Note: the PDK is modified. The flow below ran on ASAP7 with modified .lib files, in which the cells' delays, pin capacitances and power were randomly rescaled. The results are therefore not those of the original ASAP7. The other PDK files (.lef, .gds, wire RC) are unchanged.

### src/rtl/arb_client_queue_if.sv
// arb_client_queue_if: push, arbiter and output-bus signals of one arbiter client queue
// slave modport is the queue block; master modport is whatever drives it (arbiter, producers, sink)
interface arb_client_queue_if #(parameter int DW = 8);
  logic [1:0]    push;
  logic [DW-1:0] push_data0;
  logic [DW-1:0] push_data1;
  logic [1:0]    full;
  logic [1:0]    request;
  logic [1:0]    grant;
  logic          bus_valid;
  logic          bus_ready;
  logic [DW-1:0] bus_data;
  logic          bus_src;
  logic [2:0]    err;
  modport slave (input push, push_data0, push_data1, grant, bus_ready,
                 output full, request, bus_valid, bus_data, bus_src, err);
  modport master (output push, push_data0, push_data1, grant, bus_ready,
                  input full, request, bus_valid, bus_data, bus_src, err);
endinterface

### src/rtl/arb_client_queue.sv
// arb_client_queue: two per-client FIFOs feeding a 2-client arbiter and a shared valid/ready bus
// Ports: clk, rst (async, active-high); q (arb_client_queue_if.slave):
//   push/push_data0/push_data1 -> FIFO writes, full per client
//   request -> arbiter, grant <- arbiter (one-hot or zero)
//   bus_valid/bus_ready/bus_data/bus_src -> output word of the granted client
//   err: [0] overflow, [1] illegal grant, [2] timeout (sticky)
// Optional: define ARB_Q_TIMEOUT_EN to discard a head word after TIMEOUT stalled XFER cycles.
module arb_client_queue #(
  parameter int DEPTH   = 4,
  parameter int DW      = 8,
  parameter int TIMEOUT = 16
) (
  input logic clk,
  input logic rst,
  arb_client_queue_if.slave q
);
  localparam int AW = $clog2(DEPTH);
  localparam int CW = $clog2(DEPTH + 1);
  typedef enum logic [1:0] {IDLE, XFER, RELEASE} state_t;
  state_t        state_q;
  logic          sel_q;
  logic [1:0]    request_q;
  logic          bus_valid_q;
  logic [DW-1:0] bus_data_q;
  logic          bus_src_q;
  logic [2:0]    err_q;
  logic [DW-1:0] mem_q [2][DEPTH];
  logic [DW-1:0] mem_d [2][DEPTH];
  logic [AW-1:0] rp_q [2];
  logic [AW-1:0] rp_d [2];
  logic [AW-1:0] wp_q [2];
  logic [AW-1:0] wp_d [2];
  logic [CW-1:0] cnt_q [2];
  logic [CW-1:0] cnt_d [2];
  logic [DW-1:0] head [2];
  logic [1:0]    full, nonempty, pop, acc, ovf;
  logic          tmo_hit;
`ifdef ARB_Q_TIMEOUT_EN
  localparam int TW = $clog2(TIMEOUT + 1);
  logic [TW-1:0] tmo_q, tmo_d;
  // fires on the TIMEOUT-th consecutive stalled XFER cycle
  assign tmo_hit = state_q == XFER && !q.bus_ready && tmo_q == TW'(TIMEOUT - 1);
  always_comb tmo_d = (state_q == XFER && !q.bus_ready && !tmo_hit) ? tmo_q + TW'(1) : '0;
  always_ff @(posedge clk or posedge rst)
    if (rst) tmo_q <= '0;
    else tmo_q <= tmo_d;
`else
  // feature off: never fires, XFER waits on bus_ready indefinitely
  assign tmo_hit = 1'b0 && (TIMEOUT > 0);
`endif
  assign full     = {cnt_q[1] == CW'(DEPTH), cnt_q[0] == CW'(DEPTH)};
  assign nonempty = {cnt_q[1] != '0, cnt_q[0] != '0};
  assign pop      = (state_q == XFER && (q.bus_ready || tmo_hit)) ? (sel_q ? 2'b10 : 2'b01) : 2'b00;
  // a same-cycle pop frees the slot a push into a full FIFO needs
  assign acc      = q.push & (~full | pop);
  assign ovf      = q.push & full & ~pop;
  always_comb begin
    mem_d = mem_q;
    for (int i = 0; i < 2; i++) begin
      head[i]  = mem_q[i][rp_q[i]];
      if (acc[i]) mem_d[i][wp_q[i]] = (i == 0) ? q.push_data0 : q.push_data1;
      wp_d[i]  = wp_q[i] + AW'(acc[i]);
      rp_d[i]  = rp_q[i] + AW'(pop[i]);
      cnt_d[i] = cnt_q[i] + CW'(acc[i]) - CW'(pop[i]);
    end
  end
  always_ff @(posedge clk) mem_q <= mem_d;
  always_ff @(posedge clk or posedge rst)
    if (rst) begin
      rp_q  <= '{default: '0};
      wp_q  <= '{default: '0};
      cnt_q <= '{default: '0};
    end else begin
      rp_q  <= rp_d;
      wp_q  <= wp_d;
      cnt_q <= cnt_d;
    end
  always_ff @(posedge clk or posedge rst)
    if (rst) begin
      state_q     <= IDLE;
      sel_q       <= 1'b0;
      request_q   <= '0;
      bus_valid_q <= 1'b0;
      bus_data_q  <= '0;
      bus_src_q   <= 1'b0;
      err_q       <= '0;
    end else begin
      if (|ovf) err_q[0] <= 1'b1;
      case (state_q)
        IDLE: begin
          request_q <= nonempty;
          // one-hot grant to a non-requesting client is as illegal as 2'b11
          if (q.grant == 2'b11 || (q.grant != 2'b00 && (q.grant & request_q) == 2'b00)) err_q[1] <= 1'b1;
          else if (q.grant != 2'b00) begin
            sel_q       <= q.grant[1];
            bus_src_q   <= q.grant[1];
            bus_data_q  <= head[q.grant[1]];
            bus_valid_q <= 1'b1;
            state_q     <= XFER;
          end
        end
        XFER: begin
          request_q <= sel_q ? {1'b1, nonempty[0]} : {nonempty[1], 1'b1};
          if (q.bus_ready || tmo_hit) begin
            bus_valid_q <= 1'b0;
            state_q     <= RELEASE;
            if (tmo_hit) err_q[2] <= 1'b1;
          end
        end
        RELEASE: begin
          request_q <= sel_q ? {1'b0, nonempty[0]} : {nonempty[1], 1'b0};
          state_q   <= IDLE;
        end
        default: state_q <= IDLE;
      endcase
    end
  assign q.full      = full;
  assign q.request   = request_q;
  assign q.bus_valid = bus_valid_q;
  assign q.bus_data  = bus_data_q;
  assign q.bus_src   = bus_src_q;
  assign q.err       = err_q;
endmodule
### src/flat_wrapper.sv
// flat-port wrapper written by rule: the top's interface ports become plain ports
module arb_client_queue_flat 
#(
  parameter int DEPTH   = 4,
  parameter int DW      = 8,
  parameter int TIMEOUT = 16
)
  (clk, rst, q_push, q_push_data0, q_push_data1, q_grant, q_bus_ready, q_full, q_request, q_bus_valid, q_bus_data, q_bus_src, q_err);
  arb_client_queue_if #(.DW(DW)) q_i ();
  input logic clk;
  input logic rst;
  input wire logic [$bits(q_i.push)-1:0] q_push;
  input wire logic [$bits(q_i.push_data0)-1:0] q_push_data0;
  input wire logic [$bits(q_i.push_data1)-1:0] q_push_data1;
  input wire logic [$bits(q_i.grant)-1:0] q_grant;
  input wire logic [$bits(q_i.bus_ready)-1:0] q_bus_ready;
  output wire logic [$bits(q_i.full)-1:0] q_full;
  output wire logic [$bits(q_i.request)-1:0] q_request;
  output wire logic [$bits(q_i.bus_valid)-1:0] q_bus_valid;
  output wire logic [$bits(q_i.bus_data)-1:0] q_bus_data;
  output wire logic [$bits(q_i.bus_src)-1:0] q_bus_src;
  output wire logic [$bits(q_i.err)-1:0] q_err;
  assign q_i.push = q_push;
  assign q_i.push_data0 = q_push_data0;
  assign q_i.push_data1 = q_push_data1;
  assign q_i.grant = q_grant;
  assign q_i.bus_ready = q_bus_ready;
  assign q_full = q_i.full;
  assign q_request = q_i.request;
  assign q_bus_valid = q_i.bus_valid;
  assign q_bus_data = q_i.bus_data;
  assign q_bus_src = q_i.bus_src;
  assign q_err = q_i.err;
  arb_client_queue #(.DEPTH(DEPTH), .DW(DW), .TIMEOUT(TIMEOUT)) u_core (.clk(clk), .rst(rst), .q(q_i));
endmodule
### config.mk
export PLATFORM = asap7
export DESIGN_NAME = arb_client_queue_flat
export DESIGN_NICKNAME = d
export VERILOG_FILES = /design/src/rtl/arb_client_queue_if.sv /design/src/rtl/arb_client_queue.sv /design/src/flat_wrapper.sv
export SDC_FILE = /design/constraint.sdc
export NUM_CORES = 1
export LEC_CHECK = 0
export ABC_AREA = 0
export BUFFER_PORTS_ARGS = -buffer_cell BUFx3_ASAP7_75t_R
export CORE_ASPECT_RATIO = 0.9
export CORE_MARGIN = 1
export CORE_UTILIZATION = 60
export CORNER = WC
export DETAILED_ROUTE_END_ITERATION = 10
export PLACE_DENSITY = 0.81
export SYNTH_ARGS = -nofsm -noshare
export SYNTH_HDL_FRONTEND = slang
export SYNTH_SLANG_ARGS = --single-unit
export WC_NLDM_LIB_FILES = /design/modified/asap7sc7p5t_AO_RVT_SS_nldm_211120.lib /design/modified/asap7sc7p5t_INVBUF_RVT_SS_nldm_220122.lib /design/modified/asap7sc7p5t_OA_RVT_SS_nldm_211120.lib /design/modified/asap7sc7p5t_SIMPLE_RVT_SS_nldm_211120.lib /design/modified/asap7sc7p5t_SEQ_RVT_SS_nldm_220123.lib
### constraint.sdc
# times in ps, capacitances in fF
create_clock -name clk -period 500 [get_ports clk]
set_clock_uncertainty 10 [all_clocks]
set_input_delay 100 -clock clk [delete_from_list [all_inputs] [get_ports clk]]
set_output_delay 100 -clock clk [all_outputs]
set_load 0.5 [all_outputs]
### asap7_excerpts/config.mk
# Some lines of asap7/config.mk
# The design's config.mk overrides what is set with ?=.
export DONT_USE_CELLS          = *x1p*_ASAP7* *xp*_ASAP7*
export DONT_USE_CELLS          += SDF* ICG*
export IO_PLACER_H             ?= M4
export IO_PLACER_V             ?= M5
export MIN_ROUTING_LAYER       ?= M2
export MIN_CLK_ROUTING_LAYER   ?= M4
export MAX_ROUTING_LAYER       ?= M7
### asap7_excerpts/tech.lef
# Some lines of asap7/lef/asap7_tech_1x_201209.lef
LAYER M2
  TYPE ROUTING ;
  DIRECTION HORIZONTAL ;
  WIDTH 0.018 ;
  PITCH 0.045 0.036 ;
END M2
LAYER M3
  TYPE ROUTING ;
  DIRECTION VERTICAL ;
  PITCH 0.036 ;
  WIDTH 0.018 ;
END M3
LAYER M4
  TYPE ROUTING ;
  DIRECTION HORIZONTAL ;
  PITCH 0.048 ;
  WIDTH 0.024 ;
END M4
LAYER M5
  TYPE ROUTING ;
  DIRECTION VERTICAL ;
  PITCH 0.048 ;
  WIDTH 0.024 ;
END M5
LAYER M6
  TYPE ROUTING ;
  DIRECTION HORIZONTAL ;
  PITCH 0.064 ;
  WIDTH 0.032 ;
END M6
LAYER M7
  TYPE ROUTING ;
  DIRECTION VERTICAL ;
  PITCH 0.064 ;
  WIDTH 0.032 ;
  TYPE ROUTING ;
  DIRECTION VERTICAL ;
END M7
# Some lines of asap7/lef/asap7sc7p5t_28_R_1x_220121a.lef
SITE asap7sc7p5t
  CLASS CORE ;
  SIZE 0.054 BY 0.270 ;
END asap7sc7p5t
### asap7_excerpts/setRC.tcl
# Some lines of asap7/setRC.tcl
# kohm/um and fF/um, for estimates until the routed wires are extracted.
set_layer_rc -layer M2 -resistance 4.62311E-02 -capacitance 1.84542E-01
set_layer_rc -layer M3 -resistance 3.63251E-02 -capacitance 1.53955E-01
set_layer_rc -layer M4 -resistance 2.03083E-02 -capacitance 1.89434E-01
set_layer_rc -layer M5 -resistance 1.93005E-02 -capacitance 1.71593E-01
set_layer_rc -layer M6 -resistance 1.18619E-02 -capacitance 1.76146E-01
set_layer_rc -layer M7 -resistance 1.25311E-02 -capacitance 1.47030E-01
set_wire_rc -signal -resistance 3.23151E-02 -capacitance 1.73323E-01
set_wire_rc -clock -resistance 5.13971E-02 -capacitance 1.44549E-01
### asap7_excerpts/modified/cells.lib
/* Modified .lib (not the original ASAP7 values) */
/* An excerpt, not the whole library; the values are the modified ones that the flow read. Cells:
   for some kinds of gate, the type with the most total area after synthesis of the first run. Some
   cells of the worst setup path after layout of the first run are included. Delay tables are given
   for some arcs of that path, cut to the rows and columns near its slews and loads. Further tables
   are examples, with their first few index points only. Units and nominal conditions, the same in
   each file, are given once. Everything else is left out. */
/* /design/modified/asap7sc7p5t_AO_RVT_SS_nldm_211120.lib (modified) */
library (asap7sc7p5t_AO_RVT_SS_nldm_211120) {
  delay_model : table_lookup;
  capacitive_load_unit (1,ff);
  leakage_power_unit : "1pW";
  time_unit : "1ps";
  voltage_unit : "1V";
  input_threshold_pct_fall : 50;
  input_threshold_pct_rise : 50;
  nom_voltage : 0.63;
  output_threshold_pct_fall : 50;
  output_threshold_pct_rise : 50;
  slew_lower_threshold_pct_fall : 10;
  slew_lower_threshold_pct_rise : 10;
  slew_upper_threshold_pct_fall : 90;
  slew_upper_threshold_pct_rise : 90;
  lu_table_template (delay_template_7x7_x1) {
    variable_1 : input_net_transition;
    variable_2 : total_output_net_capacitance;
  }
  power_lut_template (power_template_7x7_x1) {
    variable_1 : input_transition_time;
    variable_2 : total_output_net_capacitance;
  }
  cell (AO211x2_ASAP7_75t_R) {
    area : 0.23328;
    leakage_power () {
      value : 1030.65;
    }
    pin (Y) {
      direction : output;
      function : "(A1 * A2) + (B) + (C)";
      timing () {
        related_pin : "A1";
        timing_sense : positive_unate;
        timing_type : combinational;
        cell_rise (delay_template_7x7_x1) {
          index_1 ("5, 10");
          index_2 ("1.44, 2.88, 5.76");
          values ( \
            "24.4141, 28.3099, 34.9627", \
            "25.3089, 29.2026, 35.8579" \
          );
        }
      }
      internal_power () {
        related_pin : "C";
        when : "(!A1 * !A2 * !B)";
        rise_power (power_template_7x7_x1) {
          index_1 ("5, 10");
          index_2 ("1.44, 2.88, 5.76");
          values ( \
            "0.0834972, 0.0873147, 0.0912812", \
            "0.0806854, 0.0845573, 0.088466" \
          );
        }
      }
    }
    pin (A1) {
      direction : input;
      capacitance : 0.818238;
      rise_capacitance : 0.809448;
      fall_capacitance : 0.818238;
    }
    pin (A2) {
      direction : input;
      capacitance : 0.770159;
      rise_capacitance : 0.765784;
      fall_capacitance : 0.770159;
    }
    pin (B) {
      direction : input;
      capacitance : 0.744962;
      rise_capacitance : 0.736728;
      fall_capacitance : 0.744962;
    }
    pin (C) {
      direction : input;
      capacitance : 0.783497;
      rise_capacitance : 0.783497;
      fall_capacitance : 0.781492;
    }
  }
}
/* /design/modified/asap7sc7p5t_INVBUF_RVT_SS_nldm_220122.lib (modified) */
library (asap7sc7p5t_INVBUF_RVT_SS_nldm_211120) {
  lu_table_template (delay_template_7x7_x1) {
    variable_1 : input_net_transition;
    variable_2 : total_output_net_capacitance;
  }
  cell (BUFx2_ASAP7_75t_R) {
    area : 0.0729;
    leakage_power () {
      value : 792.078;
    }
    pin (Y) {
      direction : output;
      function : "A";
    }
    pin (A) {
      direction : input;
      capacitance : 0.63819;
      rise_capacitance : 0.63819;
      fall_capacitance : 0.638033;
    }
  }
  cell (BUFx3_ASAP7_75t_R) {
    area : 0.08748;
    pin (Y) {
      direction : output;
      function : "A";
      timing () {
        related_pin : "A";
        timing_sense : positive_unate;
        timing_type : combinational;
        cell_rise (delay_template_7x7_x1) {
          index_1 ("80, 160");
          index_2 ("1.44, 2.88, 5.76");
          values ( \
            "45.7279, 49.8574, 57.0402", \
            "59.8806, 64.4244, 71.8407" \
          );
        }
      }
    }
    pin (A) {
      direction : input;
      capacitance : 0.740511;
      rise_capacitance : 0.740447;
      fall_capacitance : 0.740511;
    }
  }
  cell (INVx1_ASAP7_75t_R) {
    area : 0.04374;
    leakage_power () {
      value : 318.221;
    }
    pin (Y) {
      direction : output;
      function : "!A";
    }
    pin (A) {
      direction : input;
      capacitance : 0.723457;
      rise_capacitance : 0.723457;
      fall_capacitance : 0.72264;
    }
  }
  cell (INVx2_ASAP7_75t_R) {
    area : 0.05832;
    pin (Y) {
      direction : output;
      function : "!A";
      timing () {
        related_pin : "A";
        timing_sense : negative_unate;
        timing_type : combinational;
        cell_rise (delay_template_7x7_x1) {
          index_1 ("10, 20, 40");
          index_2 ("23.04, 46.08, 92.16");
          values ( \
            "60.1951, 115.424, 225.917", \
            "62.9382, 118.221, 228.559", \
            "68.549, 123.716, 234.62" \
          );
        }
      }
    }
    pin (A) {
      direction : input;
      capacitance : 1.3867;
      rise_capacitance : 1.3867;
      fall_capacitance : 1.38456;
    }
  }
}
/* /design/modified/asap7sc7p5t_OA_RVT_SS_nldm_211120.lib (modified) */
library (asap7sc7p5t_OA_RVT_SS_nldm_211120) {
  lu_table_template (delay_template_7x7_x1) {
    variable_1 : input_net_transition;
    variable_2 : total_output_net_capacitance;
  }
  power_lut_template (power_template_7x7_x1) {
    variable_1 : input_transition_time;
    variable_2 : total_output_net_capacitance;
  }
  cell (OA21x2_ASAP7_75t_R) {
    area : 0.10206;
    leakage_power () {
      value : 1098.1;
    }
    pin (Y) {
      direction : output;
      function : "(A1 * B) + (A2 * B)";
      timing () {
        related_pin : "A1";
        timing_sense : positive_unate;
        timing_type : combinational;
        cell_rise (delay_template_7x7_x1) {
          index_1 ("5, 10");
          index_2 ("1.44, 2.88, 5.76");
          values ( \
            "30.4993, 36.3595, 46.5879", \
            "32.0457, 37.914, 48.1457" \
          );
        }
      }
      internal_power () {
        related_pin : "B";
        when : "(!A1 * A2)";
        rise_power (power_template_7x7_x1) {
          index_1 ("5, 10, 20");
          index_2 ("1.44, 2.88");
          values ( \
            "0.0908516, 0.0948427", \
            "0.0895805, 0.0934309", \
            "0.0874335, 0.0909203" \
          );
        }
      }
    }
    pin (A1) {
      direction : input;
      capacitance : 0.620736;
      rise_capacitance : 0.615081;
      fall_capacitance : 0.620736;
    }
    pin (A2) {
      direction : input;
      capacitance : 0.656938;
      rise_capacitance : 0.656938;
      fall_capacitance : 0.655995;
    }
    pin (B) {
      direction : input;
      capacitance : 0.643246;
      rise_capacitance : 0.643246;
      fall_capacitance : 0.635912;
    }
  }
}
/* /design/modified/asap7sc7p5t_SIMPLE_RVT_SS_nldm_211120.lib (modified) */
library (asap7sc7p5t_SIMPLE_RVT_SS_nldm_211120) {
  lu_table_template (delay_template_7x7_x1) {
    variable_1 : input_net_transition;
    variable_2 : total_output_net_capacitance;
  }
  cell (AND2x2_ASAP7_75t_R) {
    area : 0.08748;
    leakage_power () {
      value : 1716.43;
    }
    pin (Y) {
      direction : output;
      function : "(A * B)";
      timing () {
        related_pin : "A";
        timing_sense : positive_unate;
        timing_type : combinational;
        cell_rise (delay_template_7x7_x1) {
          index_1 ("5, 10, 20");
          index_2 ("1.44, 2.88, 5.76");
          values ( \
            "26.915, 32.3118, 41.8171", \
            "28.2713, 33.6654, 43.1774", \
            "30.763, 36.1403, 45.6493" \
          );
        }
      }
    }
    pin (A) {
      direction : input;
      capacitance : 0.429596;
      rise_capacitance : 0.429596;
      fall_capacitance : 0.419668;
    }
    pin (B) {
      direction : input;
      capacitance : 0.470772;
      rise_capacitance : 0.470292;
      fall_capacitance : 0.470772;
    }
  }
  cell (FAx1_ASAP7_75t_R) {
    area : 0.20412;
    leakage_power () {
      value : 1494.52;
    }
    pin (CON) {
      direction : output;
      function : "(!A * !B) + (!A * !CI) + (!B * !CI)";
      timing () {
        related_pin : "A";
        timing_sense : negative_unate;
        timing_type : combinational;
        cell_rise (delay_template_7x7_x1) {
          index_1 ("5, 10, 20");
          index_2 ("0.72, 1.44");
          values ( \
            "29.6046, 39.0754", \
            "31.3339, 40.8337", \
            "34.3885, 43.922" \
          );
        }
      }
    }
    pin (SN) {
      direction : output;
      function : "(A * B * !CI) + (A * !B * CI) + (!A * B * CI) + (!A * !B * !CI)";
    }
    pin (A) {
      direction : input;
      capacitance : 2.00089;
      rise_capacitance : 2.00089;
      fall_capacitance : 1.99696;
    }
    pin (B) {
      direction : input;
      capacitance : 2.18933;
      rise_capacitance : 2.18811;
      fall_capacitance : 2.18933;
    }
    pin (CI) {
      direction : input;
      capacitance : 1.66136;
      rise_capacitance : 1.65588;
      fall_capacitance : 1.66136;
    }
  }
  cell (NAND2x1_ASAP7_75t_R) {
    area : 0.08748;
    leakage_power () {
      value : 377.363;
    }
    pin (Y) {
      direction : output;
      function : "(!A) + (!B)";
      timing () {
        related_pin : "A";
        timing_sense : negative_unate;
        timing_type : combinational;
        cell_rise (delay_template_7x7_x1) {
          index_1 ("5, 10, 20");
          index_2 ("0.72, 1.44");
          values ( \
            "13.4356, 17.6959", \
            "14.9114, 19.2082", \
            "18.0868, 22.3575" \
          );
        }
      }
    }
    pin (A) {
      direction : input;
      capacitance : 1.36885;
      rise_capacitance : 1.36885;
      fall_capacitance : 1.32078;
    }
    pin (B) {
      direction : input;
      capacitance : 1.36818;
      rise_capacitance : 1.36804;
      fall_capacitance : 1.36818;
    }
  }
  cell (NOR2x1_ASAP7_75t_R) {
    area : 0.08748;
    leakage_power () {
      value : 906.195;
    }
    pin (Y) {
      direction : output;
      function : "(!A * !B)";
      timing () {
        related_pin : "A";
        timing_sense : negative_unate;
        timing_type : combinational;
        cell_rise (delay_template_7x7_x1) {
          index_1 ("5, 10, 20");
          index_2 ("0.72, 1.44");
          values ( \
            "8.36682, 11.1569", \
            "9.34608, 12.1568", \
            "11.0413, 13.8731" \
          );
        }
      }
    }
    pin (A) {
      direction : input;
      capacitance : 1.3539;
      rise_capacitance : 1.31485;
      fall_capacitance : 1.3539;
    }
    pin (B) {
      direction : input;
      capacitance : 1.37614;
      rise_capacitance : 1.37614;
      fall_capacitance : 1.37366;
    }
  }
  cell (OR3x1_ASAP7_75t_R) {
    area : 0.08748;
    leakage_power () {
      value : 540.783;
    }
    pin (Y) {
      direction : output;
      function : "(A) + (B) + (C)";
      timing () {
        related_pin : "C";
        timing_sense : positive_unate;
        timing_type : combinational;
        cell_fall (delay_template_7x7_x1) {
          index_1 ("5, 10, 20, 40");
          index_2 ("1.44, 2.88");
          values ( \
            "44.7652, 53.0745", \
            "45.8277, 54.1523", \
            "47.6659, 55.9721", \
            "51.0378, 59.3156" \
          );
        }
      }
    }
    pin (A) {
      direction : input;
      capacitance : 0.642539;
      rise_capacitance : 0.642539;
      fall_capacitance : 0.641674;
    }
    pin (B) {
      direction : input;
      capacitance : 0.597757;
      rise_capacitance : 0.590042;
      fall_capacitance : 0.597757;
    }
    pin (C) {
      direction : input;
      capacitance : 0.598366;
      rise_capacitance : 0.587913;
      fall_capacitance : 0.598366;
    }
  }
  cell (TIEHIx1_ASAP7_75t_R) {
    area : 0.04374;
    leakage_power () {
      value : 0.485264;
    }
    pin (H) {
      direction : output;
      function : "1";
    }
  }
  cell (XNOR2x2_ASAP7_75t_R) {
    area : 0.16038;
    leakage_power () {
      value : 1836.78;
    }
    pin (Y) {
      direction : output;
      function : "(A * B) + (!A * !B)";
      timing () {
        related_pin : "A";
        timing_sense : positive_unate;
        timing_type : combinational;
        when : "B";
        cell_rise (delay_template_7x7_x1) {
          index_1 ("5, 10, 20");
          index_2 ("1.44, 2.88, 5.76");
          values ( \
            "26.103, 30.9203, 39.2438", \
            "27.1863, 32.0053, 40.3296", \
            "29.3214, 34.1315, 42.4584" \
          );
        }
      }
    }
    pin (A) {
      direction : input;
      capacitance : 0.974366;
      rise_capacitance : 0.973487;
      fall_capacitance : 0.974366;
    }
    pin (B) {
      direction : input;
      capacitance : 0.927494;
      rise_capacitance : 0.927494;
      fall_capacitance : 0.83554;
    }
  }
}
/* /design/modified/asap7sc7p5t_SEQ_RVT_SS_nldm_220123.lib (modified) */
library (asap7sc7p5t_SEQ_RVT_SS_nldm_220123) {
  lu_table_template (delay_template_7x7) {
    variable_1 : input_net_transition;
    variable_2 : total_output_net_capacitance;
  }
  power_lut_template (passive_power_template_7x1) {
    variable_1 : input_transition_time;
  }
  cell (DFFASRHQNx1_ASAP7_75t_R) {
    area : 0.37908;
    pin (QN) {
      direction : output;
      function : "IQN";
      timing () {
        related_pin : "CLK";
        timing_sense : non_unate;
        timing_type : rising_edge;
        cell_rise (delay_template_7x7) {
          index_1 ("20, 40, 80, 160");
          index_2 ("1.44, 2.88, 5.76");
          values ( \
            "52.5836, 60.5369, 73.7022", \
            "56.6675, 64.6192, 77.7891", \
            "63.0981, 71.0513, 84.2213", \
            "72.1989, 80.1438, 93.305" \
          );
        }
      }
    }
    pin (CLK) {
      direction : input;
      capacitance : 0.438322;
      rise_capacitance : 0.438322;
      fall_capacitance : 0.43773;
    }
    pin (D) {
      direction : input;
      capacitance : 0.533089;
      rise_capacitance : 0.533089;
      fall_capacitance : 0.52691;
    }
    pin (RESETN) {
      direction : input;
      capacitance : 0.711065;
      rise_capacitance : 0.711065;
      fall_capacitance : 0.708077;
    }
    pin (SETN) {
      direction : input;
      capacitance : 1.03667;
      rise_capacitance : 1.03667;
      fall_capacitance : 1.03616;
    }
    ff (IQN,IQNN) {
      clear : "!SETN";
      clocked_on : "CLK";
      next_state : "!D";
      preset : "!RESETN";
    }
  }
  cell (DFFHQNx1_ASAP7_75t_R) {
    area : 0.2916;
    leakage_power () {
      value : 1511.16;
    }
    pin (QN) {
      direction : output;
      function : "IQN";
    }
    pin (CLK) {
      direction : input;
      capacitance : 0.451104;
      rise_capacitance : 0.451033;
      fall_capacitance : 0.451104;
      internal_power () {
        when : "(!D * !QN)";
        fall_power (passive_power_template_7x1) {
          index_1 ("5, 10, 20");
          values ( \
            "0.266268, 0.265027, 0.26261" \
          );
        }
      }
    }
    pin (D) {
      direction : input;
      capacitance : 0.529973;
      rise_capacitance : 0.529973;
      fall_capacitance : 0.523844;
    }
    ff (IQN,IQNN) {
      clocked_on : "CLK";
      next_state : "!D";
    }
  }
}
Results with the modified .lib:
After elaboration in Yosys (flattened, before gate mapping):

Index checks and enable logic that the tools add are counted.

* register bits after elaboration: 94
* input port bits: 23
* output and inout port bits: 17

* add/sub/neg operators: 8
* order comparisons: 7
* equality and inequality tests: 8
* muxes and demuxes: 28
* bitwise operators: 13
* reductions and logical operators: 17

Operators with widths (count)
* $mux W8: 9
* $bwmux W32: 2
* $bmux W8 S2: 2
* $demux W8 S2: 2
* $mux W2: 7
* $ge A3 B3 Y1 const B: 4
* $not A2 Y3: 4
* $reduce_bool A3 Y1: 3
* $add A2 B1 Y2: 4
* $and A2 B2 Y2: 4
* $add A3 B1 Y3: 2
* $eq A3 B3 Y1 const B: 2
* $lt A3 B1 Y1 const B: 2
* $pmux W2 S3: 1
* $reduce_and A3 Y1: 2
* $sub A3 B1 Y3: 2
* $eq A2 B2 Y1 const B: 2
* $logic_and A1 B1 Y1: 4
* $logic_not A2 Y1: 2
* $ne A2 B2 Y1 const B: 2
* $not A2 Y2: 2
* $pmux W2 S2: 1
* $reduce_and A4 Y1: 1
* $reduce_bool A2 Y1: 2
* other kinds (11): 13

Depth between registers and ports, before layout:

Gate-level depths: netlist of the first run.

* word-level depth: 7
* mapped depth: 8

Worst setup path after synthesis of the first run:

Ideal clock, no wire load.

* kind: reg2reg
* start: register u_core.state_q[0]
* end: register u_core.cnt_q[5] in the netlist's numbering
* data arrival time: 369.3 ps
* data required time: 470.2 ps
* setup slack: 100.9 ps
* stages on the path, launching flop included: 9
* path buffers: 1
* clock period less this slack: 399.1 ps
* path through: DFFASRHQNx1 -> BUFx6f -> INVx2 -> AND4x2 -> XNOR2x2 -> AND2x2 -> FAx1 -> XNOR2x2 -> XNOR2x2

RTL lines
* from (decl): line arb_client_queue.sv:20 `state_t state_q;`
* from (signal assigned): line arb_client_queue.sv:80 `state_q <= IDLE;`
* from (signal assigned): line arb_client_queue.sv:99 `state_q <= XFER;`
* from (signal assigned): line arb_client_queue.sv:106 `state_q <= RELEASE;`
* to (signal assigned): line arb_client_queue.sv:76 `cnt_q <= cnt_d;`
* to (decl): line arb_client_queue.sv:33 `logic [CW-1:0] cnt_q [2];`

Worst setup path after layout of the first run:

* start: register u_core.cnt_q[1] in the netlist's numbering
* end: output q_full[1]

* word-level cells in the longest chain between the ends: 1

Ends and longest elaborated chain
* $eq A3 B3 Y1: line arb_client_queue.sv:51 `assign full = {cnt_q[1] == CW'(DEPTH), cnt_q[0] == CW'(DEPTH)};`
* to (decl): line flat_wrapper.sv:17 `output wire logic [$bits(q_i.full)-1:0] q_full;`

Every way passes these cells.

Use of the excerpt's cells after synthesis of the first run:

Instances and area
* DFFHQNx1: count 64, area 18.662 µm²
* DFFASRHQNx1: count 30, area 11.372 µm²
* AO211x2: count 48, area 11.197 µm²
* OA21x2: count 52, area 5.307 µm²
* INVx1: count 96, area 4.199 µm²
* NAND2x1: count 28, area 2.449 µm²
* XNOR2x2: count 14, area 2.245 µm²
* AND2x2: count 17, area 1.487 µm²
* OR3x1: count 17, area 1.487 µm²
* BUFx2: count 20, area 1.458 µm²
* BUFx3: count 5, area 0.437 µm²
* FAx1: count 2, area 0.408 µm²
* INVx2: count 3, area 0.175 µm²
* NOR2x1: count 1, area 0.087 µm²
* TIEHIx1: count 1, area 0.044 µm²
* other types (20): count 128, area 15.644 µm²
* all cells: count 526, area 76.662 µm²

Worst setup path after layout of the first run, arc by arc:

Loads are pin plus wire capacitance. Wire resistance can move a delay away from a plain table lookup.

* kind: reg2out
* launch clock arrival: 103.3 ps

Arcs
* DFFASRHQNx1: pins CLK -> QN, edges rise -> rise, wire delay to the input 0.0 ps, slew at the input 40.6 ps, fanout 3, load 3.48 fF, arc delay 67.4 ps
* INVx1: pins A -> Y, edges rise -> fall, wire delay to the input 0.2 ps, slew at the input 42.2 ps, fanout 2, load 1.32 fF, arc delay 17.3 ps
* OR3x1: pins C -> Y, edges fall -> fall, wire delay to the input 0.1 ps, slew at the input 17.9 ps, fanout 2, load 2.09 fF, arc delay 51.0 ps
* INVx2: pins A -> Y, edges fall -> rise, wire delay to the input 0.1 ps, slew at the input 30.5 ps, fanout 29, load 26.85 fF, arc delay 70.7 ps
* BUFx3: pins A -> Y, edges rise -> rise, wire delay to the input 3.5 ps, slew at the input 157.3 ps, fanout 1, load 0.64 fF, arc delay 56.9 ps

* data arrival time: 370.4 ps
* data required time: 390.0 ps
* setup slack: 19.6 ps

Results with the modified .lib:
==> flow_summary.json, run 1 <==
{
  "post-place-cells": 646,
  "async_flop_share_pct": 31.9,
  "multi_input_area_um2": 38.1,
  "ys_types": 35,
  "p_leak_nw": 384,
  "rows": 39,
  "timing.rr.start": "u_core.state_q[0]",
  "tns_ps": 0,
  "stdcell_count": 662,
  "synth_most_common_cell": "INVx1",
  "numPortBuffers": 38,
  "max_stage_delay_ps": 71,
  "endpoint_kind": "output pin",
  "drive_above_1_share_pct": 43.2,
  "netlist.area_leader.share_pct": 24.3,
  "critPathSlowestCell": "INVx2",
  "drtIter0Drc": 108,
  "num_vias": 4699,
  "synth_warnings": 1,
  "cts_made_buffers": 9,
  "initial_core_util_pct": 61.3,
  "dieHeight_um": 12.7,
  "cts_setup_buffers": 0,
  "track_usage_pct": 8.73,
  "hpwl_um": 916,
  "drv_cap": 0,
  "setup_viol": 0,
  "grt_first_pass_wirelength_um": 2040,
  "chipWidth_um": 13.9,
  "diodes": 0,
  "clockBufferDepth": 2,
  "regArea_um2": 30.0,
  "cp_cell_sequence": "INVx1, OR3x1, INVx2, BUFx3",
  "avgSynthCellArea_um2": 0.146,
  "power.density_nw_per_um2": 8950,
  "hp-class": "input pin to flip-flop",
  "cp.arrival_ps": 370,
  "rsz0062_at_grt": "false",
  "synthTopCellsByArea": "DFFHQNx1, DFFASRHQNx1, AO211x2",
  "critical_path_class": "flip-flop to output pin",
  "place.gp.congestion": 0.535,
  "num-fill-cells": 607,
  "synth-seq-cells": 94,
  "syn_inst": 526,
  "tightestPinTransition_ps": 187,
  "cts_root_buf": "BUFx4",
  "ir_worst_vdd_uv": 2540,
  "r2r_end": "u_core.cnt_q[5]",
  "period_share_pct": 96.1,
  "syn_area_um2": 76.7,
  "timing.fmax_mhz": 2080,
  "synth_common_cells": "INVx1, DFFHQNx1, OA21x2, AO211x2, OA211x2",
  "crit_path_start": "u_core.cnt_q[1]",
  "die_area_um2": 177,
  "finalHoldViolCount": 0,
  "ctsResizeCount": 0,
  "firstDrtPassIters": 3,
  "cp-endpoint": "q_full[1]",
  "hold_buffers": 0,
  "core_um2": 125,
  "yosysSeqAreaShare_pct": 39.2,
  "required_ps": 390,
  "drc": 0,
  "grt_max_degree": 30,
  "min_period_ps": 480,
  "overflow": 0,
  "routed_wl_um": 1210,
  "wl_per_cell_um": 1.83,
  "area_growth_pct": 7.49,
  "crit_path_start_kind": "flip-flop",
  "clkLatencyLatePin_ps": 104,
  "grt_pass1_vias": 4497,
  "ant_nets": 0,
  "relSlewSlack_pct": 41.5,
  "clock-sinks": 94,
  "pin_count": 40,
  "rrSetupSlack_ps": 68,
  "routed_via_density": 7.10,
  "reg2regPathDepth": 7,
  "outcome": "complete, no violations",
  "clkTransAtPathRegs_ps": 41,
  "synthFlopType": "DFFHQNx1",
  "cts-htree-levels": 3,
  "nNetsFinal": 604,
  "yosys.area.top_type": "DFFHQNx1",
  "cp_max_fo": 29,
  "cts_tree": "built",
  "slew_violations": 0
}
==> metal layers <==
metal | vias up | GRT usage (%) | wire, um
M4 | 38 | 2.42 | 101
M6 | 0 | 0 | 0
M7 | - | 0 | 0
M1 | 1860 | - | -
M3 | 208 | 17.6 | 599
M5 | 0 | 2.88 | 35
M2 | 2593 | 19.9 | 475
==> metrics by stage <==
| step | setup slack (ps) | utilization, % | power, mW | cell area (um2) | hold slack [ps] |
|---|---|---|---|---|---|
| finish | 19.6 | 65.9 | 0.737 | 82.4 | 27.9 |
| global route | 1.51 | 65.9 | 0.774 | 82.4 | 19.4 |
| CTS | 16.1 | 65.9 | 0.740 | 82.4 | 24.5 |
| detailed placement | 58.6 | 64.4 | 0.657 | 80.6 | 45.6 |
| global placement | 63.6 | 64.4 | 0.648 | 80.6 | 43.5 |
| floorplan | 101 | - | 0.614 | 77.9 | 41.5 |
==> critical path, delay by kind of cell, from the launching register on <==
family / cells / cell delay (ps)
buffers and inverters: 3 / 145
flip-flops: 1 / 67
AND/OR/NAND/NOR: 1 / 51
==> cells by family after synthesis <==
logic type	count (synthesis)	share of synthesized area, %
XOR/XNOR	16	3.35
AND/OR/NAND/NOR	75	9.03
adder cells (fa/ha/maj)	2	0.533
other	2	0.114
AO/OA/AOI/OAI	200	36.8
flip-flops	94	39.2
buffers and inverters	137	11.0
==> sequential cells by signal (all words and copies together), names as in the netlist <==
register and flops:
u_core.rp_q 4, u_core.q.request 2, u_core.cnt_q 6, u_core.state_q 2
u_core.q.bus_valid 1, u_core.wp_q 4, u_core.sel_q 1, u_core.mem_q 64
u_core.q.bus_data 8, u_core.q.err 2
==> cell usage in the layout (no fill, tap or decap), types with 3 or more instances in the layout <==
master	count
BUFx4	9
OA211x2	40
OAI21x1	5
AND3x1	6
INVx1	96
AOI221x1	6
INVx2	3
OR3x1	17
OA21x2	52
XNOR2x2	14
NAND2x1	28
AOI21x1	6
DFFASRHQNx1	30
TIEHIx1	30
AO21x1	31
BUFx8	4
BUFx3	40
BUFx2	12
AO211x2	48
DFFHQNx1	64
AND2x2	17
AO22x2	3
AO22x1	5
==> worst min path at each step <==
stage / startpoint / endpoint / slack [ps] / cells past startpoint
floorplan: u_core.q.err[1] / u_core.q.err[1] / 41 / 1
global placement: u_core.q.err[1] / u_core.q.err[1] / 43 / 1
detailed placement: u_core.q.err[1] / u_core.q.err[1] / 46 / 1
CTS: q_bus_ready / u_core.state_q[1] / 24 / 2
global route: q_bus_ready / u_core.state_q[1] / 19 / 2
finish: q_bus_ready / u_core.state_q[1] / 28 / 2
==> power breakdown <==
part | internal, mW | switching, mW | total (mW)
logic | 0.172 | 0.206 | 0.378
clock network | 0.0284 | 0.0558 | 0.0843
registers | 0.194 | 0.0807 | 0.275
==> area by class of cell <==
| cell class | instances | share of cell area, % |
|---|---|---|
| Timing Repair Buffer | 51 | 5.40 |
| Clock buffer | 16 | 2.23 |
| Multi-Input combinational cell | 293 | 46.2 |
| Sequential cell | 94 | 36.4 |
| Inverter | 99 | 5.31 |
| Tap cell | 78 | 2.76 |
| Tie cell | 31 | 1.65 |
(Power assumes the default switching activity.)
==> run 2: changes to the inputs <==
==> constraint.sdc (replaced) <==
# times in ps, capacitances in fF
create_clock -name clk -period 500 [get_ports clk]
set_clock_uncertainty 10 [all_clocks]
set_input_delay 25 -clock clk [delete_from_list [all_inputs] [get_ports clk]]
set_output_delay 25 -clock clk [all_outputs]
set_load 0.5 [all_outputs]
Results with the modified .lib:
==> run 2 against run 1 <==
  * Utilization increased by 2.9 points
  * Register-to-register slack improved by 20 ps
  * Power increased by 0.55%
  * Fmax increased by 2.0%
  * Non-clock buffer count increased by 53
  * Sequential power about the same
  * Critical path type unchanged
  * Final area increased by 4.4%
==> flow_summary.json, run 2 (synthesis gave the netlist of run 1 again) <==
{
  "ir_worst_vdd_uv": 2710,
  "drv_cap": 0,
  "pin_count": 40,
  "cts_setup_buffers": 0,
  "clkLatencyLatePin_ps": 106,
  "design_area_um2": 86.0,
  "routed_wl_um": 1370,
  "firstDrtPassIters": 4,
  "swShare_pct": 47.3,
  "timing.fmax_mhz": 2120,
  "grt_first_pass_wirelength_um": 2220,
  "overflow": 0,
  "stdcell_count": 715,
  "dpl_cell_area_um2": 80.3,
  "power.density_nw_per_um2": 8620,
  "grt_max_degree": 30,
  "ctsResizeCount": 0,
  "period_share_pct": 94.2,
  "layout_common_cells": "INVx1, BUFx2, DFFHQNx1",
  "track_usage_pct": 9.67,
  "m4_length_um": 130,
  "cts_root_buf": "BUFx4",
  "drc": 0,
  "post-place-cells": 641,
  "clkTransAtPathRegs_ps": 39,
  "wl_m2_um": 486,
  "drtIter0Drc": 67,
  "grt_pass1_vias": 4778,
  "switching_power_uw": 351,
  "initial_core_util_pct": 61.3,
  "endpoint_kind": "output pin",
  "dieHeight_um": 12.7,
  "cts_tree": "built",
  "largest_reg_flops": 64,
  "hp-class": "input pin to flip-flop",
  "wl_per_cell_um": 1.91,
  "top_register": "u_core.mem_q",
  "drive_above_1_share_pct": 47.9,
  "hpwl_um": 957,
  "power_frac_seq_pct": 37.1,
  "num_vias": 5078,
  "power_frac_comb_pct": 52.2,
  "critical_path_class": "flip-flop to output pin",
  "nNetsFinal": 657,
  "cp_max_fo": 29,
  "tns_ps": 0,
  "num-fill-cells": 596,
  "die_area_um2": 177,
  "routed_via_density": 7.10,
  "required_ps": 465,
  "finalHoldViolCount": 0,
  "min_period_ps": 471,
  "clockBufferDepth": 2,
  "cts_made_buffers": 9,
  "rows": 39,
  "place.gp.congestion": 0.535,
  "clock-sinks": 94,
  "cp.arrival_ps": 436,
  "p_clk_share_pct": 10.6,
  "diodes": 0,
  "setup_viol": 0,
  "chipWidth_um": 13.9,
  "crit_path_start_kind": "flip-flop",
  "ant_nets": 0,
  "p_leak_nw": 402,
  "rsz0062_at_grt": "false",
  "core_um2": 125,
  "outcome": "complete, no violations",
  "routed.top_layer": "M5",
  "relSlewSlack_pct": 36.2,
  "layout_commonest_cell": "INVx1",
  "wl_m3_um": 723,
  "numPortBuffers": 38,
  "hold_buffers": 54,
  "slew_violations": 0,
  "cts-htree-levels": 3,
  "internal_power_uw": 390,
  "area_growth_pct": 12.2,
  "tightestPinTransition_ps": 204
}
[run 2: cell types whose count changed in the layout (fill, tap and decap cells not counted)]
cell | before | now
INVx3 | 0 | 1
BUFx10 | 0 | 1
BUFx8 | 4 | 0
BUFx3 | 40 | 39
INVx2 | 3 | 4
BUFx6f | 2 | 3
BUFx2 | 12 | 66
[run 2: worst max-delay path, cell delays in order, from the launching register on]
cell and delay, ps:
DFFASRHQNx1 68, INVx1 19, OR3x1 89, INVx2 96
BUFx3 58
[run 2: stage by stage]
stage / power, mW / setup WS, ps / hold slack [ps] / utilization, %
CTS: 0.740 / 31.3 / 0.184 / 68.5
global placement: 0.647 / 102 / 43.4 / 64.2
floorplan: 0.614 / 101 / 41.5 / -
global route: 0.775 / 12.4 / 6.51 / 68.8
finish: 0.742 / 29.0 / 10.2 / 68.8
detailed placement: 0.658 / 91.8 / 44.5 / 64.2
[run 2: routing by layer]
metal | global-route usage [%] | vias to the layer above
M1 | - | 1966
M4 | 3.16 | 38
M7 | 0 | -
M3 | 20.9 | 308
M5 | 2.25 | 0
M6 | 0 | 0
M2 | 20.7 | 2766
[run 2: layout make-up]
class	count	area, um2	area share [%]
clock buffer	14	1.41	1.64
timing repair buffer	104	8.37	9.73
multi-input combinational	293	38.1	44.3
tap	78	2.27	2.64
tie	31	1.36	1.58
inverter	99	4.37	5.08
sequential	94	30.0	34.9
clock inverter	2	0.131	0.153
[run 2: final timing paths]
path	from	to	slack, ps	depth (start not counted)
hold reg to reg	u_core.q.err[1]	u_core.q.err[1]	45	1
min in group asynchronous	rst	u_core.cnt_q[3]	19	4
hold / removal	q_push[0]	u_core.cnt_q[3]	10	4
setup / recovery	u_core.cnt_q[1]	q_full[1]	29	4
setup reg to reg	u_core.state_q[0]	u_core.cnt_q[5]	87	7
max in group asynchronous	rst	u_core.q.bus_data[5]	320	5
[run 2: power by group through the flow]
stage / clock [mW] / combinational (mW) / sequential, mW
after floorplan: 0 / 0.359 / 0.255
final: 0.0788 / 0.387 / 0.275
after global routing: 0.0849 / 0.409 / 0.282
after global placement: 0 / 0.371 / 0.276
after detailed placement: 0 / 0.379 / 0.279
after CTS: 0.0795 / 0.386 / 0.275
==> run 3: changes to the inputs <==
--- a/config.mk
+++ b/config.mk
@@ -5,7 +5,7 @@
 export SDC_FILE = /design/constraint.sdc
 export NUM_CORES = 1
 export LEC_CHECK = 0
-export ABC_AREA = 0
+export ABC_AREA = 1
 export BUFFER_PORTS_ARGS = -buffer_cell BUFx3_ASAP7_75t_R
 export CORE_ASPECT_RATIO = 0.9
 export CORE_MARGIN = 1
@@ -13,6 +13,7 @@
 export CORNER = WC
 export DETAILED_ROUTE_END_ITERATION = 10
 export PLACE_DENSITY = 0.81
+export SETUP_SLACK_MARGIN = 20.0
 export SYNTH_ARGS = -nofsm -noshare
 export SYNTH_HDL_FRONTEND = slang
 export SYNTH_SLANG_ARGS = --single-unit
Results with the modified .lib:
==> run 3 against run 2 <==
  * Worst setup slack better by 67 ps
  * Critical endpoint is now u_core.cnt_q[5]
  * Hold slack got worse by 5.7 ps
  * Highest routed layer unchanged
  * Sequential share of layout area is 0.71 points higher
  * Die area fell by 1.0%
  * Final cell count is 4.6% higher
  * Utilization shrank 0.76 points
  * Non-clock buffer count fell by 17
  * Critical path type is now flip-flop to flip-flop
  * Clock power down 3.8%
==> flow_summary.json, run 3 <==
{
  "clockBufferDepth": 2,
  "tightestPinTransition_ps": 263,
  "synthTopCellsByArea": "DFFHQNx1, AOI21x1, DFFASRHQNx1",
  "cts-htree-levels": 3,
  "yosys.area.top_type": "DFFHQNx1",
  "cts_tree": "built",
  "cp.arrival_ps": 481,
  "ir_worst_vdd_uv": 3570,
  "pin_count": 40,
  "syn_inst": 565,
  "synth_warnings": 1,
  "num_vias": 4833,
  "finalHoldViolCount": 0,
  "grt_max_degree": 30,
  "cts_root_buf": "BUFx4",
  "p_leak_nw": 365,
  "die_area_um2": 175,
  "nNetsFinal": 690,
  "avgSynthCellArea_um2": 0.134,
  "tns_ps": 0,
  "max_stage_delay_ps": 107,
  "syn_area_um2": 75.7,
  "synth_common_cells": "AOI21x1, INVx1, DFFHQNx1, AO21x1, NOR2x1",
  "synth-seq-cells": 94,
  "overflow": 0,
  "timing.fmax_mhz": 2470,
  "netlist.area_leader.share_pct": 24.6,
  "async_flop_share_pct": 31.9,
  "grt_pass1_vias": 4648,
  "routed_via_density": 6.46,
  "synth_most_common_cell": "AOI21x1",
  "reg2regPathDepth": 8,
  "place.gp.congestion": 0.542,
  "drtIter0Drc": 51,
  "wl_per_cell_um": 1.73,
  "synthFlopType": "DFFHQNx1",
  "drv_cap": 0,
  "top_register": "u_core.mem_q",
  "min_period_ps": 404,
  "yosysSeqAreaShare_pct": 39.7,
  "num-fill-cells": 639,
  "rows": 39,
  "ant_nets": 0,
  "period_share_pct": 80.8,
  "clock-sinks": 94,
  "hp-class": "input pin to flip-flop",
  "required_ps": 577,
  "area_growth_pct": 11.3,
  "numPortBuffers": 38,
  "drive_above_1_share_pct": 23.0,
  "crit_path_start_kind": "flip-flop",
  "final_core_util_pct": 68.0,
  "layout_common_cells": "AOI21x1, INVx1, DFFHQNx1",
  "endpoint_kind": "flip-flop",
  "firstDrtPassIters": 3,
  "grt_first_pass_wirelength_um": 2180,
  "cp_max_fo": 5,
  "cts_made_buffers": 9,
  "diodes": 0,
  "cp_cell_sequence": "NOR3x2, INVx1, NOR2x1, XOR2x2, NOR2x1, FAx1, XOR2x2, XOR2x2",
  "track_usage_pct": 9.54,
  "path_buf_inv": 1,
  "min_path_cells": 4,
  "relSlewSlack_pct": 17.8,
  "worst-path-stages": 8,
  "cts_setup_buffers": 0,
  "slew_violations": 0,
  "initial_core_util_pct": 61.1,
  "routed_wl_um": 1290,
  "critical_path_class": "flip-flop to flip-flop",
  "clkLatencyLatePin_ps": 105,
  "multi_input_area_um2": 35.9,
  "largest_reg_flops": 64,
  "ys_types": 33,
  "rsz0062_at_grt": "false",
  "clkTransAtPathRegs_ps": 43,
  "crit_path_frequent_cell": "XOR2x2",
  "outcome": "complete, no violations",
  "chipWidth_um": 13.8,
  "critPathSlowestCell": "DFFASRHQNx1",
  "layout_commonest_cell": "AOI21x1",
  "regArea_um2": 30.0,
  "drc": 0,
  "hpwl_um": 946,
  "core_um2": 124,
  "dieHeight_um": 12.7,
  "power.density_nw_per_um2": 9740,
  "setup_viol": 0,
  "cp_top_family": "XOR/XNOR gates"
}
==> run 3: cell count changes after synthesis, moves of 18 or more <==
| cell | previous run | this run |
|---|---|---|
| AOI21x1 | 6 | 152 |
| OA21x2 | 52 | 10 |
| AO211x2 | 48 | 0 |
| OA211x2 | 40 | 0 |
| NAND2x1 | 28 | 10 |
| INVx1 | 96 | 125 |
| NOR2x1 | 1 | 36 |
==> run 3: final cells by class <==
| cell class | count | area share (%) |
|---|---|---|
| clock buffer | 14 | 1.52 |
| timing repair buffer | 87 | 8.18 |
| inverter | 140 | 7.63 |
| multi-input combinational | 302 | 42.6 |
| clock inverter | 2 | 0.156 |
| tap | 78 | 2.70 |
| tie | 31 | 1.61 |
| sequential | 94 | 35.6 |
==> run 3: final timing paths <==
| kind | from | endpoint | slack, ps |
|---|---|---|---|
| worst min-delay path | q_grant[0] | u_core.q.err[1] | 5 |
| max in group asynchronous | rst | u_core.cnt_q[1] | 322 |
| worst min register to register | u_core.mem_q[56] | u_core.mem_q[56] | 43 |
| min in group asynchronous | rst | u_core.cnt_q[5] | 17 |
| worst max register to register | u_core.state_q[0] | u_core.cnt_q[5] | 96 |
| worst max-delay path | u_core.state_q[0] | u_core.cnt_q[5] | 96 |
==> run 3: power by group <==
group	switching (mW)	internal [mW]
combinational	0.287	0.152
clock	0.0567	0.0191
sequential	0.111	0.195
==> run 3: per-layer routing <==
layer	track usage (%)	part of all wire, %	wire length [um]	up-vias
M6	0	0	0	0
M1	-	-	-	1952
M3	19.3	50	649	235
M2	22.7	39	511	2622
M5	2.52	1.8	23	0
M7	0	0	0	-
M4	2.05	8.5	110	24
==> run 3: stage by stage <==
step	power [mW]	worst slack, ps	instance area, um2	hold slack, ps	instances
6_report	0.821	95.8	84.3	4.52	748
5_1_grt	0.864	81.3	84.3	0.705	748
4_1_cts	0.824	95.8	84.3	2.14	748
3_5_place_dp	0.747	103	79.7	43.6	688
3_3_place_gp	0.734	109	79.7	43.0	688
2_1_floorplan	0.699	134	77.0	28.0	594
==> run 3: repair_timing <==
action / CTS / global route
hold buffers: 44 / 0
endpoints found under the hold margin: 95 / 0
resized for setup: 0 / 0
==> run 3: worst reg2reg max path, delay by kind of cell (launching register included) <==
kind	cells	stage delay [ps]
xor+xnor	3	128
fa+ha+maj	1	44
buf+inv	1	27
flops	1	107
simple gates	3	71
==> run 3: logic make-up after synthesis <==
family | Yosys count | share of synthesized area [%]
AO/OA/AOI/OAI | 218 | 33.6
XOR/XNOR | 16 | 3.39
adder cells (fa/ha/maj) | 2 | 0.539
buffers and inverters | 167 | 12.8
flip-flops | 94 | 39.7
other | 2 | 0.115
AND/OR/NAND/NOR | 66 | 9.87
